`config.mk`:
```
export PLATFORM = ihp-sg13g2
export DESIGN_NAME = spi_master_core
export DESIGN_NICKNAME = d
export VERILOG_FILES = /design/src/rtl/spi_pkg.sv /design/src/rtl/spi_clk_gen.sv /design/src/rtl/spi_master_core.sv
export SDC_FILE = /design/constraint.sdc
export NUM_CORES = 1
export LEC_CHECK = 0
export BUFFER_PORTS_ARGS = -buffer_cell sg13g2_buf_4
export CORE_ASPECT_RATIO = 0.7
export CORE_UTILIZATION = 60
export CTS_BUF_LIST = sg13g2_buf_4 sg13g2_buf_8
export DETAILED_ROUTE_END_ITERATION = 8
export HOLD_SLACK_MARGIN = 0.02
export PLACE_DENSITY_LB_ADDON = 0.1
export SETUP_SLACK_MARGIN = 0.1
export SLEW_MARGIN = 20
export SYNTH_ARGS = -nofsm -noshare
export SYNTH_HDL_FRONTEND = slang
export SYNTH_SLANG_ARGS = --single-unit
```
`constraint.sdc`:
```
create_clock -name clk -period 2.9 [get_ports clk]
set_clock_uncertainty 0.2 [all_clocks]
set_input_delay 0.58 -clock clk [delete_from_list [all_inputs] [get_ports clk]]
set_output_delay 0.58 -clock clk [all_outputs]
set_load 0.05 [all_outputs]
```
`src/rtl/spi_pkg.sv`:
```
// Shared types for the SPI master engine.
// FSM state encoding and the per-transfer mode bundle.
package spi_pkg;

  typedef enum logic [1:0] {
    IDLE,
    SETUP,
    XFER,
    HOLD
  } spi_state_e;

  typedef struct packed {
    logic cpol;
    logic cpha;
    logic lsb_first;
  } spi_mode_s;

endpackage

```
`src/rtl/spi_clk_gen.sv`:
```
// SCLK timing for the SPI master: half-period divider,
// lead/trail edge strobes and the phase terminal count.
module spi_clk_gen #(
  parameter int DATA_W = 8,
  parameter int DIV_W  = 8
) (
  input  logic             clk,
  input  logic             rst_n,
  input  logic             start_i,
  input  logic [DIV_W-1:0] div_i,
  input  logic             run_i,
  input  logic             xfer_i,
  output logic             lead_o,
  output logic             trail_o,
  output logic             tc_o
);

  localparam int EW = $clog2(2 * DATA_W);

  logic [DIV_W-1:0] div_q;
  logic [DIV_W:0]   cnt_q;
  logic [EW-1:0]    edge_q;
  logic             tick;
  logic             last;

  assign tick    = run_i && (cnt_q == '0);
  assign last    = edge_q == EW'(2 * DATA_W - 1);
  assign lead_o  = tick && xfer_i && !edge_q[0];
  assign trail_o = tick && xfer_i && edge_q[0];
  assign tc_o    = tick && (!xfer_i || last);

  // SETUP gets one extra cycle: the accept cycle itself.
  always_ff @(posedge clk or negedge rst_n) begin
    if (!rst_n) begin
      div_q  <= '0;
      cnt_q  <= '0;
      edge_q <= '0;
    end else if (start_i) begin
      div_q  <= div_i;
      cnt_q  <= {1'b0, div_i} + (DIV_W + 1)'(1);
      edge_q <= '0;
    end else if (tick) begin
      cnt_q <= {1'b0, div_q};
      if (xfer_i) edge_q <= edge_q + EW'(1);
    end else if (run_i) begin
      cnt_q <= cnt_q - (DIV_W + 1)'(1);
    end
  end

endmodule

```
`src/rtl/spi_master_core.sv`:
```
// SPI master engine: one DATA_W-bit full-duplex word per start,
// runtime CPOL/CPHA, bit order, divider and slave select.
module spi_master_core
  import spi_pkg::*;
#(
  parameter int  DATA_W = 8,
  parameter int  NUM_SS = 4,
  parameter int  DIV_W  = 8,
  // one spare code so an out-of-range select is expressible
  localparam int SEL_W  = $clog2(NUM_SS + 1)
) (
  input  logic              clk,
  input  logic              rst_n,
  input  logic              start_i,
  input  logic [DATA_W-1:0] tx_data_i,
  input  logic [SEL_W-1:0]  ss_sel_i,
  input  logic              cpol_i,
  input  logic              cpha_i,
  input  logic              lsb_first_i,
  input  logic [DIV_W-1:0]  clk_div_i,
  output logic              busy_o,
  output logic              done_o,
  output logic [DATA_W-1:0] rx_data_o,
  output logic              sclk_o,
  output logic              mosi_o,
  input  logic              miso_i,
  output logic [NUM_SS-1:0] ss_n_o
);

  spi_state_e        state_q;
  spi_mode_s         mode_q;
  logic [DATA_W-1:0] tx_q;
  logic [DATA_W-1:0] rx_q;
  logic [DATA_W-1:0] rx_data_q;
  logic [NUM_SS-1:0] ss_n_q;
  logic [NUM_SS-1:0] ss_dec;
  logic              sclk_q;
  logic              mosi_q;
  logic              busy_q;
  logic              done_q;
  logic              accept;
  logic              lead;
  logic              trail;
  logic              tc;
  logic              smp;
  logic              shf;

  function automatic logic head(
    input logic [DATA_W-1:0] w,
    input logic              lsb
  );
    return lsb ? w[0] : w[DATA_W-1];
  endfunction

  function automatic logic [DATA_W-1:0] adv(
    input logic [DATA_W-1:0] w,
    input logic              lsb
  );
    return lsb ? (w >> 1) : (w << 1);
  endfunction

  function automatic logic [DATA_W-1:0] push(
    input logic [DATA_W-1:0] w,
    input logic              b,
    input logic              lsb
  );
    return lsb ? {b, w[DATA_W-1:1]}
               : {w[DATA_W-2:0], b};
  endfunction

  assign accept = start_i && (state_q == IDLE);
  assign smp    = mode_q.cpha ? trail : lead;
  // the final trailing edge ends the word, no new bit
  assign shf    = mode_q.cpha ? lead : (trail && !tc);

  always_comb begin
    ss_dec = '1;
    for (int i = 0; i < NUM_SS; i++)
      if (ss_sel_i == SEL_W'(i)) ss_dec[i] = 1'b0;
  end

  spi_clk_gen #(
    .DATA_W (DATA_W),
    .DIV_W  (DIV_W)
  ) u_clk_gen (
    .clk     (clk),
    .rst_n   (rst_n),
    .start_i (accept),
    .div_i   (clk_div_i),
    .run_i   (state_q != IDLE),
    .xfer_i  (state_q == XFER),
    .lead_o  (lead),
    .trail_o (trail),
    .tc_o    (tc)
  );

  always_ff @(posedge clk or negedge rst_n) begin
    if (!rst_n) begin
      state_q   <= IDLE;
      mode_q    <= '0;
      tx_q      <= '0;
      rx_q      <= '0;
      rx_data_q <= '0;
      ss_n_q    <= '1;
      sclk_q    <= 1'b0;
      mosi_q    <= 1'b0;
      busy_q    <= 1'b0;
      done_q    <= 1'b0;
    end else begin
      done_q <= 1'b0;
      unique case (state_q)
        IDLE: if (accept) begin
          mode_q.cpol      <= cpol_i;
          mode_q.cpha      <= cpha_i;
          mode_q.lsb_first <= lsb_first_i;
          sclk_q  <= cpol_i;
          ss_n_q  <= ss_dec;
          busy_q  <= 1'b1;
          rx_q    <= '0;
          state_q <= SETUP;
          if (cpha_i) begin
            tx_q <= tx_data_i;
          end else begin
            mosi_q <= head(tx_data_i, lsb_first_i);
            tx_q   <= adv(tx_data_i, lsb_first_i);
          end
        end
        SETUP: if (tc) state_q <= XFER;
        XFER: begin
          if (lead || trail) sclk_q <= ~sclk_q;
          if (smp)
            rx_q <= push(rx_q, miso_i, mode_q.lsb_first);
          if (shf) begin
            mosi_q <= head(tx_q, mode_q.lsb_first);
            tx_q   <= adv(tx_q, mode_q.lsb_first);
          end
          if (tc) state_q <= HOLD;
        end
        HOLD: if (tc) begin
          state_q   <= IDLE;
          sclk_q    <= mode_q.cpol;
          ss_n_q    <= '1;
          mosi_q    <= 1'b0;
          busy_q    <= 1'b0;
          done_q    <= 1'b1;
          rx_data_q <= rx_q;
        end
        default: state_q <= IDLE;
      endcase
    end
  end

  assign busy_o    = busy_q;
  assign done_o    = done_q;
  assign rx_data_o = rx_data_q;
  assign sclk_o    = sclk_q;
  assign mosi_o    = mosi_q;
  assign ss_n_o    = ss_n_q;

endmodule
```
* Word level (Yosys, flattened, before mapping) *
Index checks and enable logic that the tools add are counted.

storage, ports and cells
  word-level logic and storage cells = 110
  input port bits = 26
  output and inout bits = 16
  register bits = 58

operators by class
  eq/ne operators = 15
  reductions and logical operators = 31
  mux-type cells = 45
  $add $sub $neg = 3
  bitwise gates (word level) = 1

operator list
  cell                   count
  $mux W8                8
  $pmux W8 S2            2
  $mux W9                3
  $mux W4                5
  $mux W1                18
  $ne A2 B2 Y1 const B   8
  $reduce_bool A2 Y1     5
  $add A8 B1 Y9 const B  1
  $logic_not A9 Y1       1
  $reduce_and A3 Y1      3
  $sub A9 B1 Y9 const B  1
  $mux W2                4
  $pmux W2 S4            1
  $pmux W4 S2            1
  $reduce_and A4 Y1      2
  $logic_and A1 B1 Y1    7
  $eq A3 B2 Y1 const B   2
  $pmux W1 S3            2
  $reduce_and A2 Y1      3
  $reduce_bool A3 Y1     2
  $reduce_and A5 Y1      1
  $add A4 B1 Y4 const B  1
  $eq A2 B2 Y1 const B   2
  $eq A4 B4 Y1 const B   1
  other kinds (8)        11

* Depth between registers and ports, before layout *
Gate-level depths: netlist (run 1).

  depth in word-level cells = 9
  depth in mapped cells = 7

* By module *
A second synthesis (run 1) with hierarchy kept.

second synthesis, totals
  cells, all modules = 348
  area total of the unflattened synthesis = 5998.0 sq um

by module, submodules not included
  module           sequential area each (sq um)  area an instance (sq um)  cells each  times used
  spi_master_core  1812.6                        3699.2                    204         1
  spi_clk_gen      1028.8                        2298.8                    144         1

* Worst setup path after synthesis (run 1) *
OpenSTA, ideal clock, no wires.

  path kind = input to register
  from = in clk_div_i[3]
  to = reg u_clk_gen.cnt_q[7]
  cell stages on the path = 5
  arrival = 1.218 ns
  data required time = 2.577 ns
  slack = 1.359 ns
  cell sequence = nand4_1 > nor3_1 > xnor2_1 > a21o_1 > o21ai_1

between the ends
  cells in the longest elaborated chain, start to end = 2

ends and longest elaborated chain
  item                  line                   RTL
  from (decl)           spi_master_core.sv:20  input logic [DIV_W-1:0] clk_div_i,
  $add A8 B1 Y9         spi_clk_gen.sv:40      cnt_q <= {1'b0, div_i} + (DIV_W + 1)'(1);
  $mux W9               spi_clk_gen.sv:38      end else if (start_i) begin
  to (signal assigned)  spi_clk_gen.sv:40
  to (signal assigned)  spi_clk_gen.sv:43      cnt_q <= {1'b0, div_q};
  to (signal assigned)  spi_clk_gen.sv:46      cnt_q <= cnt_q - (DIV_W + 1)'(1);
  to (decl)             spi_clk_gen.sv:21      logic [DIV_W:0] cnt_q;

Every way passes these cells.
A chain may end at the register's enable or synchronous reset.

* Worst setup path after layout (run 1) *
  from = reg u_clk_gen.cnt_q[1]
  to = reg ss_n_q[0], in the netlist ss_n_o[0]

between the ends
  cells in the longest elaborated chain, start to end = 5

ends and longest elaborated chain
  item                         line                    RTL
  $logic_not A9 Y1             spi_clk_gen.sv:26       assign tick = run_i && (cnt_q == '0);
  $logic_and A1 B1 Y1          spi_clk_gen.sv:26
  $logic_and A1 B1 Y1          spi_clk_gen.sv:30       assign tc_o = tick && (!xfer_i || last);
  $ne A2 B2 Y1 (no line)       n/a
  $reduce_and A3 Y1 (no line)  n/a
  to (signal assigned)         spi_master_core.sv:117  ss_n_q <= ss_dec;
  to (decl)                    spi_master_core.sv:35   logic [NUM_SS-1:0] ss_n_q;

Every way passes these cells.

==> metrics.md, run 1 <==
| Metric | Value |
|---|---|
| Outcome | `finished, violations left` |
| Violated checks | `fanout limit` |
| Nature of the critical path endpoint | `register` |
| Most frequent cells after synthesis | `dfrbpq_1, nor2_1, o21ai_1` |
| Avg Inst Size Synth | `16.2 um^2` |
| Area growth syn-to-layout | `17.8%` |
| Antenna cells | `0` |
| Clock Path Buffers | `2` |
| Cts hold-fix bufs | `0` |
| Count of cell types in the netlist | `31` |
| WL/cell | `24.3 um` |
| Dpl hpwl | `7830 um` |
| First-pass GRT wire length | `17,100 um` |
| VDD IR max | `4460 uV` |
| Row count | `21` |
| Setup bufs post-CTS | `0` |
| Post-synth top area share | `49.1%` |
| Worst Path Required | `2910 ps` |
| Tot Pwr | `2.44 mW` |
| First drt pass iteration count | `4` |
| Final TNS setup | `0 ps` |
| Cell taking the most area after synthesis | `dfrbpq_1` |
| Total die area | `17,800 um^2` |
| Ys flop type | `dfrbpq_1` |
| Relative slew slack | `81.9%` |
| CTS tree | `built` |
| Arrival time of the worst setup path | `1830 ps` |
| Net count, final | `448` |
| Reg2reg setup slack | `1080 ps` |
| Drt drc | `0` |
| Antenna viol nets, final | `0` |
| Clock Tree Root | `buf_4` |
| R2R depth | `5` |
| Post-Syn Nets | `383` |
| Netlist Area Pre-Place | `5780 um^2` |
| Crit-path max FO | `8` |
| Largest net degree at the start of global routing | `17` |
| Power Dens Cells | `358 nW/um^2` |
| Minimum clock period after layout | `1820 ps` |
| Slowest CP cell | `nor4_2` |
| Sink Count | `58` |
| Depth of the CTS H-tree | `4` |
| Worst path bufs/invs | `0` |
| Core Region | `9260 um^2` |
| Total Routing Usage GR | `8.36%` |
| Total CTS buffers | `17` |
| Max Fclk | `550 MHz` |
| Vias in the first global route | `2,834` |
| Endpoint, Worst Hold | `ss_n_o[3]` |
| MaxCap Viol Count | `0` |
| Crit path max-delay family | `simple AND/OR/NAND/NOR gates` |
| I/O Buffers | `41` |
| Initial antenna violation count | `0` |
| Tightest Pin Transition | `454 ps` |
| LEAKAGE | `197 nW` |
| Die Y | `117 um` |
| Skew-Pair Late Insertion Delay | `330 ps` |
| Starting Density | `62.5%` |
| Grt ovf | `0` |
| Worst hold path class | `register to register` |
| Worst reg2reg path endpoint | `ss_n_o[0]` |
| Seq/Total Area, Yosys | `49.1%` |
| Cells along the critical path | `or4_1, nor4_2, nor2_1, nor4_1, a21o_1` |
| Top-count cell post-synth | `dfrbpq_1` |
| Setup crit start kind | `register` |
| Yosys Warn Count | `1` |
| Reg clk slew, reported paths | `30 ps` |
| Vias per inst | `6.41` |
| Setup crit start | `u_clk_gen.cnt_q[1]` |
| Top post-synthesis cells by area | `dfrbpq_1, mux2_1, o21ai_1` |
| Hold-critical path depth | `2` |
| Critical path class | `register to register` |
| Final Slew Violations | `0` |
| Ports | `42` |
| Hold Vio Cnt, Final | `0` |
| Post-Syn Instances | `357` |
| Max stage delay on crit path | `420 ps` |
| Vias | `2,732` |
| Width of the die | `152 um` |
| Total wire length | `10,400 um` |
| Fin crit share | `62.7%` |
| Share of cells above drive strength 1 | `14.6%` |
| Hold_sp | `ss_n_o[3]` |
| Final Setup Violations | `0` |
| DRT iter0 DRCs | `119` |
| #FFs+latches synth | `58` |
| Routability Congestion | `0.508` |
| Reg-to-reg startpoint | `u_clk_gen.cnt_q[1]` |
| RSZ-0062 raised after global routing | `no` |
| Pins over their fanout limit | `1` |
| # Taps | `0` |
| Fillers | `428` |
| CTS resizes | `0` |
sequential cells by signal, indices dropped and copies added (netlist names), 2 cells and up:
name	cells
u_clk_gen.edge_q	4
mode_q	3
u_clk_gen.div_q	8
tx_q	8
state_q	2
rx_q	8
rx_data_o	8
ss_n_o	4
u_clk_gen.cnt_q	9
cells by family (layout without fill, tap and decap cells):
family | Yosys count | after routing | synth area share, %
and+or+nand+nor | 121 | 121 | 18.2
xor gates and xnor gates | 13 | 13 | 3.26
buffers and inverters | 46 | 115 | 5.55
DFF | 58 | 58 | 49.1
muxes | 23 | 23 | 7.22
AOI/OAI and AO/OA | 96 | 96 | 16.6
through the flow:
stage               hold WS (ps)  cells  setup WS (ps)  util, %  area [um^2]
global placement            78.8    403            994     69.0         6390
CTS                         87.4    426           1060     73.6         6810
global route                97.2    426            937     73.6         6810
floorplan                   62.1    357           1360        -         5780
detailed placement          81.4    403            997     69.0         6390
finish                      86.8    426           1080     73.6         6810
per-layer routing:
layer | GRT usage [%] | wire, um | vias to the layer above
Metal5 | 0 | 0 | -
Metal2 | 19.5 | 5010 | 1283
Metal3 | 14.5 | 5110 | 48
Metal4 | 0.0517 | 234 | 0
Metal1 | - | - | 1401
cell type report:
class | instances | area, um^2 | area share, %
multi-input cells | 253 | 2620 | 38.5
inverters | 23 | 125 | 1.84
clock inverters | 6 | 32.7 | 0.479
clock buffers | 17 | 392 | 5.75
flip-flops and latches | 58 | 2840 | 41.7
repair buffers | 69 | 800 | 11.7
worst reg2reg max path, stage delays in order, from the launching register on:
cell and delay (ps):
dfrbpq_1 210, or4_1 330, nor4_2 420, nor2_1 270
nor4_1 170, a21o_1 100
worst max-delay path by stage:
stage          cells after the start  slack, ps                  to
6_report                           5       1080           ss_n_o[0]
5_1_grt                            5        940           ss_n_o[0]
4_1_cts                            5       1060           ss_n_o[0]
3_5_place_dp                       7       1000           ss_n_o[0]
3_3_place_gp                       6        990  u_clk_gen.cnt_q[7]
2_1_floorplan                      5       1360  u_clk_gen.cnt_q[7]
placed cells by master, fill, tap and decap left out:
cell      netlist  layout
nor4_1          3       3
nor3_2          1       1
xnor2_1         7       7
mux2_1         23      23
and3_1          1       1
dfrbpq_1       58      58
and2_1          5       5
buf_4           3      42
xor2_1          6       6
or3_1           1       1
inv_1          23      29
a21o_1         15      15
a22oi_1        11      11
and4_1          1       1
nand4_1         3       3
nand2_2         1       1
o21ai_1        37      37
nor2_1         37      37
buf_2           4       1
nand2b_1       10      10
nand3b_1        1       1
nand2_1        24      24
nor2b_1        10      10
nor4_2          1       1
buf_8           0      16
nor3_1          8       8
a221oi_1        3       3
buf_1          16      27
nand3_1         6       6
a21oi_1        30      30
or2_1           5       5
or4_1           3       3
report_power, final:
group | switching [mW] | internal [mW]
sequential | 0.0912 | 1.29
clock | 0.231 | 0.420
combinational | 0.222 | 0.183
(Power assumes the default switching activity.)
==> run 2, diff against run 1 <==
--- a/config.mk
+++ b/config.mk
@@ -7,7 +7,7 @@
 export LEC_CHECK = 0
 export BUFFER_PORTS_ARGS = -buffer_cell sg13g2_buf_4
 export CORE_ASPECT_RATIO = 0.7
-export CORE_UTILIZATION = 60
+export CORE_UTILIZATION = 54
 export CTS_BUF_LIST = sg13g2_buf_4 sg13g2_buf_8
 export DETAILED_ROUTE_END_ITERATION = 8
 export HOLD_SLACK_MARGIN = 0.02
==> constraint.sdc (replaced) <==
create_clock -name clk -period 1.6 [get_ports clk]
set_clock_uncertainty 0.2 [all_clocks]
set_input_delay 0.32 -clock clk [delete_from_list [all_inputs] [get_ports clk]]
set_output_delay 0.32 -clock clk [all_outputs]
set_load 0.05 [all_outputs]
==> run 2 against run 1 <==
The run still ends with fanout limit unresolved. First-iteration DRC count fell by 4.2%. Register-to-register slack lost 970 ps. Sequential share of layout area is 2.7 points lower. Worst setup slack got worse by 970 ps. Combinational power up 100%. Cell area grew 6.9%. Wire length up 6.1%. Core utilization decreased by 2.6 points. Die area grew 8.1%. Via count up 2.9%. Cell count up 8.9%. Critical path type is now input pin to register. Largest cell class unchanged.
==> metrics.md, run 2 (same netlist as run 1, synthesis figures left out) <==
| Metric | Value |
|---|---|
| Outcome | `finished, violations left (unchanged)` |
| Violated checks | `fanout limit (unchanged)` |
| Share of cells above drive strength 1 | `16.6% (was 14.6%)` |
| Clock Tree Root | `buf_4 (unchanged)` |
| I/O Buffers | `41 (unchanged)` |
| WL/cell | `23.7 um (was 24.3 um)` |
| Total CTS buffers | `17 (unchanged)` |
| Worst reg2reg path endpoint | `tx_q[0] (was ss_n_o[0])` |
| Hold_sp | `lsb_first_i (was ss_n_o[3])` |
| # Taps | `0 (unchanged)` |
| R2R depth | `7 (was 5)` |
| GRT Metal3 Usage | `13.7% (was 14.5%)` |
| Final TNS setup | `0 ps (unchanged)` |
| Metal4 Track Usage GR | `0% (was 0.0517%)` |
| Antenna viol nets, final | `0 (unchanged)` |
| Reg clk slew, reported paths | `30 ps (about the same)` |
| Number of flip-flops in the largest register | `9 (unchanged)` |
| Layout Utilization | `71.0% (was 73.6%)` |
| Tightest Pin Transition | `234 ps (was 454 ps)` |
| Max Fclk | `674 MHz` |
| Reg-to-reg startpoint | `u_clk_gen.cnt_q[2] (was u_clk_gen.cnt_q[1])` |
| Area of the multi-input gates | `2640 um^2 (was 2620 um^2)` |
| Relative slew slack | `90.7% (was 81.9%)` |
| Total die area | `19,300 um^2 (was 17,800 um^2)` |
| First-pass GRT wire length | `17,600 um (was 17,100 um)` |
| Metal2 usage | `19.1% (was 19.5%)` |
| Row count | `22 (was 21)` |
| LEAKAGE | `243 nW (was 197 nW)` |
| Register area | `2840 um^2 (about the same)` |
| Final Slew Violations | `0 (unchanged)` |
| DP Area | `6480 um^2 (was 6390 um^2)` |
| Busiest grt layer | `Metal2 (unchanged)` |
| Critical path class | `input pin to register (was register to register)` |
| Final Cell Area | `7280 um^2 (was 6810 um^2)` |
| Antenna cells | `0 (unchanged)` |
| Most flops, register | `u_clk_gen.cnt_q (unchanged)` |
| VDD IR max | `12,900 uV (was 4460 uV)` |
| Power Dens Cells | `621 nW/um^2 (was 358 nW/um^2)` |
| Hold Vio Cnt, Final | `0 (unchanged)` |
| Minimum clock period after layout | `1480 ps` |
| Ports | `42 (unchanged)` |
| Nature of the critical path endpoint | `register (unchanged)` |
| Routability Congestion | `0.519 (was 0.508)` |
| Final Setup Violations | `0 (unchanged)` |
| Pins over their fanout limit | `1 (unchanged)` |
| Skew-Pair Late Insertion Delay | `330 ps (about the same)` |
| RSZ-0062 raised after global routing | `yes (was no)` |
| CTS tree | `built (unchanged)` |
| DRT iter0 DRCs | `114 (was 119)` |
| Sink Count | `58 (unchanged)` |
| Reg2reg setup slack | `120 ps (was 1080 ps)` |
| Dpl hpwl | `8170 um (was 7830 um)` |
| Width of the die | `159 um (was 152 um)` |
| Hold-critical path depth | `3 (was 2)` |
| Commonest non-fill, non-tap cells in the layout | `dfrbpq_1, buf_4, buf_1 (was dfrbpq_1, buf_4, nor2_1, o21ai_1, a21oi_1)` |
| Drt drc | `0 (unchanged)` |
| Vias in the first global route | `2,914 (was 2,834)` |
| Worst Path Required | `1610 ps (was 2910 ps)` |
| Commonest non-fill, non-tap cell in the layout | `dfrbpq_1 (unchanged)` |
| Arrival time of the worst setup path | `1490 ps (was 1830 ps)` |
| Worst hold path class | `input pin to register (was register to register)` |
| Core Region | `10,300 um^2 (was 9260 um^2)` |
| Fin crit share | `92.7%` |
| Clock Path Buffers | `2 (unchanged)` |
| Grt ovf | `0 (unchanged)` |
| Post-Place Cells | `415 (was 403)` |
| Crit-path max FO | `6 (was 8)` |
| Depth of the CTS H-tree | `4 (unchanged)` |
| Vias | `2,812 (was 2,732)` |
| Setup crit start kind | `input pin (was register)` |
| Fillers | `461 (was 428)` |
| Total wire length | `11,000 um (was 10,400 um)` |
| Layout Cells excl Fill | `464 (was 426)` |
| MaxCap Viol Count | `0 (unchanged)` |
| Area growth syn-to-layout | `25.9% (was 17.8%)` |
| Vias per inst | `6.06 (was 6.41)` |
| Initial antenna violation count | `0 (unchanged)` |
| Net count, final | `486 (was 448)` |
| Total Routing Usage GR | `8.02% (was 8.36%)` |
| First drt pass iteration count | `4 (unchanged)` |
| Endpoint, Worst Hold | `mode_q[0] (was ss_n_o[3])` |
| Starting Density | `56.4% (was 62.5%)` |
| Die Y | `122 um (was 117 um)` |
| Largest net degree at the start of global routing | `17 (unchanged)` |
==> run 2: cell types whose count changed in the layout (fill, tap and decap cells not counted), sizes merged <==
cell         previous run  this run
buf                    86       111
dlygate4sd3             0        13
==> run 2: worst max-delay path by stage <==
stage                     depth (start not counted)                 end                from
after floorplan                                   7              mosi_o  u_clk_gen.cnt_q[0]
after global placement                            5             rx_q[6]  u_clk_gen.cnt_q[1]
after detailed placement                          5             rx_q[5]  u_clk_gen.cnt_q[1]
after CTS                                         6          state_q[0]  u_clk_gen.cnt_q[1]
after global routing                              6          state_q[0]  u_clk_gen.cnt_q[2]
final                                             8  u_clk_gen.cnt_q[7]        clk_div_i[0]
==> run 2: final cells by class <==
class,instances,share of cell area [%]
repair buffers,107,17.1
flip-flops and latches,58,39.0
inverters,23,1.72
clock inverters,6,0.448
multi-input cells,253,36.3
clock buffers,17,5.38
==> run 2: per-stage QoR <==
| stage | hold slack, ps | setup slack [ps] | power [mW] |
|---|---|---|---|
| 2_1_floorplan | 62.1 | 159 | 3.02 |
| 3_3_place_gp | 76.6 | 87.2 | 3.23 |
| 3_5_place_dp | 80.9 | 65.6 | 3.27 |
| 4_1_cts | 28.7 | 96.3 | 4.49 |
| 5_1_grt | 56.0 | 74.6 | 4.72 |
| 6_report | 59.8 | 116 | 4.52 |
==> run 2: worst max-delay path, cell delays in order <==
cell	delay, ps
dlygate4sd3_1	350
buf_4	100
nand4_1	100
buf_2	110
nor3_1	190
xnor2_1	140
a21o_1	130
o21ai_1	40
==> run 2: what timing repair did <==
action	in CTS	in global routing
cloned	0	0
hold endpoints to repair	15	1
hold buffers	12	1
resized for setup	1	9
setup buffers	1	12
pin swaps	2	9
setup endpoints to repair	14	37
==> run 2: report_power, final <==
part | internal (mW) | switching (mW) | total [mW]
sequential | 2.35 | 0.163 | 2.51
clock | 0.763 | 0.423 | 1.19
combinational | 0.388 | 0.440 | 0.829
==> run 2: routing by layer <==
layer	vias up	share of wire (%)	wire (um)
Metal5	-	0	0
Metal4	0	1.3	138
Metal3	38	48	5320
Metal2	1296	50	5530
Metal1	1478	-	-
==> run 3, diff against run 2 <==
--- a/config.mk
+++ b/config.mk
@@ -7,7 +7,7 @@
 export LEC_CHECK = 0
 export BUFFER_PORTS_ARGS = -buffer_cell sg13g2_buf_4
 export CORE_ASPECT_RATIO = 0.7
-export CORE_UTILIZATION = 54
+export CORE_UTILIZATION = 59
 export CTS_BUF_LIST = sg13g2_buf_4 sg13g2_buf_8
 export DETAILED_ROUTE_END_ITERATION = 8
 export HOLD_SLACK_MARGIN = 0.02
==> constraint.sdc (replaced) <==
create_clock -name clk -period 1.4 [get_ports clk]
set_clock_uncertainty 0.2 [all_clocks]
set_input_delay 0.28 -clock clk [delete_from_list [all_inputs] [get_ports clk]]
set_output_delay 0.28 -clock clk [all_outputs]
set_load 0.05 [all_outputs]
==> run 3 against run 2 <==
The flow finishes with violations (fanout limit, setup timing). Cell count grew 4.7%. Hold slack lost 23 ps. Sequential share of layout area fell by 1.7 points. Worst setup slack worse by 170 ps. Count of clock-buffer cells in the layout unchanged. Largest cell class unchanged. Clock power increased by 15%. Total power rose by 17%. Core utilization grew 11 points. Via count rose by 3.7%. Register-to-register slack worse by 170 ps. Wire length rose by 3.3%. Non-clock buffer count grew 22.
==> metrics.md, run 3 (same netlist as run 1, synthesis figures left out) <==
| Metric | Value |
|---|---|
| Worst hold path class | `input pin to register (unchanged)` |
| Commonest non-fill, non-tap cells in the layout | `dfrbpq_1, buf_1, buf_4 (was dfrbpq_1, buf_4, buf_1)` |
| Cells along the critical path | `or4_1, buf_8, nor4_2, buf_1, nor2_2, buf_1, buf_1, a21o_1 (was dlygate4sd3_1, buf_4, nand4_1, buf_2, nor3_1, xnor2_1, a21o_1, o21ai_1)` |
| Ports | `42 (unchanged)` |
| Drt drc | `0 (unchanged)` |
| Sw power | `1.23 mW (was 1.03 mW)` |
| WL Metal3 | `5410 um (was 5320 um)` |
| GRT Metal3 Usage | `15.4% (was 13.7%)` |
| Sequential share of power | `53.9% (was 55.5%)` |
| Busiest grt layer | `Metal2 (unchanged)` |
| Number of flip-flops in the largest register | `9 (unchanged)` |
| First drt pass iteration count | `4 (unchanged)` |
| Routability Congestion | `0.494 (was 0.519)` |
| Initial antenna violation count | `0 (unchanged)` |
| Minimum clock period after layout | `1450 ps` |
| # Taps | `0 (unchanged)` |
| Worst Path Required | `1420 ps (was 1610 ps)` |
| Final Slew Violations | `0 (unchanged)` |
| Slowest CP cell | `or4_1 (was dlygate4sd3_1)` |
| Tightest Pin Transition | `240 ps (was 234 ps)` |
| Setup crit start kind | `register (was input pin)` |
| Reg clk slew, reported paths | `30 ps (about the same)` |
| RSZ-0062 raised after global routing | `yes (unchanged)` |
| Commonest non-fill, non-tap cell in the layout | `dfrbpq_1 (unchanged)` |
| Metal2 wire length | `5580 um (was 5530 um)` |
| DP Area | `6700 um^2 (was 6480 um^2)` |
| Power Dens Cells | `693 nW/um^2 (was 621 nW/um^2)` |
| Arrival time of the worst setup path | `1470 ps (was 1490 ps)` |
| Reg-to-reg startpoint | `u_clk_gen.cnt_q[1] (was u_clk_gen.cnt_q[2])` |
| Metal2 usage | `20.5% (was 19.1%)` |
| Total CTS buffers | `17 (unchanged)` |
| Vias per inst | `6.00 (was 6.06)` |
| Antenna cells | `0 (unchanged)` |
| Most flops, register | `u_clk_gen.cnt_q (unchanged)` |
| I/O Buffers | `41 (unchanged)` |
| VDD IR max | `6170 uV (was 12,900 uV)` |
| Critical path class | `register to register (was input pin to register)` |
| Layout Utilization | `81.8% (was 71.0%)` |
| Hold Vio Cnt, Final | `0 (unchanged)` |
| Dpl hpwl | `8250 um (was 8170 um)` |
| Pins over their fanout limit | `1 (unchanged)` |
| Width of the die | `153 um (was 159 um)` |
| Max Fclk | `688 MHz` |
| Sw frac | `23.2% (was 22.7%)` |
| CTS tree | `built (unchanged)` |
| Grt ovf | `0 (unchanged)` |
| Total Routing Usage GR | `8.83% (was 8.02%)` |
| Net count, final | `508 (was 486)` |
| Relative slew slack | `90.4% (was 90.7%)` |
| Row count | `21 (was 22)` |
| Outcome | `finished, violations left (unchanged)` |
| Metal4 Track Usage GR | `0% (unchanged)` |
| Vias | `2,915 (was 2,812)` |
| Die Y | `118 um (was 122 um)` |
| Clock Path Buffers | `2 (unchanged)` |
| Fin worst setup slack | `-52.9 ps (was 116 ps)` |
| DRT iter0 DRCs | `149 (was 114)` |
| Comb pwr share | `20.2% (was 18.3%)` |
| Depth of the CTS H-tree | `4 (unchanged)` |
| Max stage delay on crit path | `220 ps (was 350 ps)` |
| Sink Count | `58 (unchanged)` |
| Core Region | `9340 um^2 (was 10,300 um^2)` |
| Clock Tree Root | `buf_4 (unchanged)` |
| Final Cell Area | `7630 um^2 (was 7280 um^2)` |
| Fillers | `348 (was 461)` |
| WL/cell | `23.4 um (was 23.7 um)` |
| Register area | `2850 um^2 (was 2840 um^2)` |
| Total die area | `18,100 um^2 (was 19,300 um^2)` |
| Crit-path max FO | `6 (unchanged)` |
| Fin crit share | `104%` |
| Metal4 routed WL | `367 um (was 138 um)` |
| Vias in the first global route | `3,017 (was 2,914)` |
| Hold_sp | `clk_div_i[2] (was lsb_first_i)` |
| Setup crit start | `u_clk_gen.cnt_q[1] (was clk_div_i[0])` |
| Nature of the critical path endpoint | `register (unchanged)` |
| Share of cells above drive strength 1 | `23.7% (was 16.6%)` |
| Area growth syn-to-layout | `32.0% (was 25.9%)` |
| Starting Density | `61.9% (was 56.4%)` |
| Internal Power | `4.06 mW (was 3.50 mW)` |
| Violated checks | `fanout limit, setup timing (was fanout limit)` |
| Largest net degree at the start of global routing | `17 (unchanged)` |
| LEAKAGE | `174 nW (was 243 nW)` |
| Total wire length | `11,400 um (was 11,000 um)` |
| Area of the multi-input gates | `2740 um^2 (was 2640 um^2)` |
| Final Setup Violations | `13 (was 0)` |
| MaxCap Viol Count | `0 (unchanged)` |
| Antenna viol nets, final | `0 (unchanged)` |
| First-pass GRT wire length | `18,300 um (was 17,600 um)` |
| Skew-Pair Late Insertion Delay | `330 ps (about the same)` |
| Clock power frac | `25.9% (was 26.2%)` |
| CP dominant cell by count | `buf_1` |
| Tot Pwr | `5.29 mW (was 4.52 mW)` |
==> run 3: cell types whose count changed in the layout (fill, tap and decap cells not counted), sizes merged <==
| cell | previous run | this run |
|---|---|---|
| buf | 111 | 134 |
| dlygate4sd3 | 13 | 12 |
==> run 3: worst max-delay path, delay by kind of cell (launching register included) <==
family,cells,cell delay (ps)
AND/OR/NAND/NOR,3,460
flip-flops,1,180
AO/OA/AOI/OAI,1,110
buffers and inverters,4,390
==> run 3: cell type report <==
| cell class | count | share of cell area, % |
|---|---|---|
| repair buffers | 129 | 19.6 |
| clock buffers | 17 | 5.13 |
| flip-flops and latches | 58 | 37.3 |
| multi-input cells | 253 | 35.9 |
| clock inverters | 6 | 0.428 |
| inverters | 23 | 1.64 |
==> run 3: routing by layer <==
layer   vias up  share of wire, %
Metal4        0               3.2
Metal1     1522                 -
Metal5        -                 0
Metal3       79                48
Metal2     1314                49
==> run 3: path summary, 6_finish.rpt <==
path / to / slack [ps] / cells after the start
min in group asynchronous: done_o / 310 / 2
hold reg to reg: u_clk_gen.div_q[4] / 90 / 2
setup reg to reg: ss_n_o[1] / -50 / 8
setup / recovery: ss_n_o[1] / -50 / 8
hold / removal: u_clk_gen.div_q[2] / 40 / 3
max in group asynchronous: u_clk_gen.cnt_q[6] / 330 / 4
==> run 3: metrics by stage <==
stage	setup TNS (ps)	setup slack [ps]	hold slack [ps]	std cells
2_1_floorplan	-26.5	-26.5	62.1	357
3_3_place_gp	-76.0	-42.8	75.4	434
3_5_place_dp	-607	-61.6	80.3	434
4_1_cts	0	8.39	29.0	478
5_1_grt	-1610	-108	24.1	486
6_report	-372	-52.9	36.4	486
==> run 3: power by group through the flow <==
stage | registers [mW] | logic (mW) | clock network, mW
4_1_cts | 2.84 | 1.00 | 1.38
2_1_floorplan | 2.84 | 0.630 | 0
6_report | 2.85 | 1.07 | 1.37
3_3_place_gp | 2.85 | 0.908 | 0
3_5_place_dp | 2.86 | 0.936 | 0
5_1_grt | 2.88 | 1.18 | 1.46
==> run 3: repair_timing <==
| action | 4_1_cts | 5_1_grt |
|---|---|---|
| endpoints found under the setup margin | 43 | 47 |
| hold buffers | 12 | 0 |
| setup buffers | 9 | 8 |
| endpoints found under the hold margin | 15 | 0 |
| resized for setup | 13 | 24 |
| pin swaps | 8 | 32 |
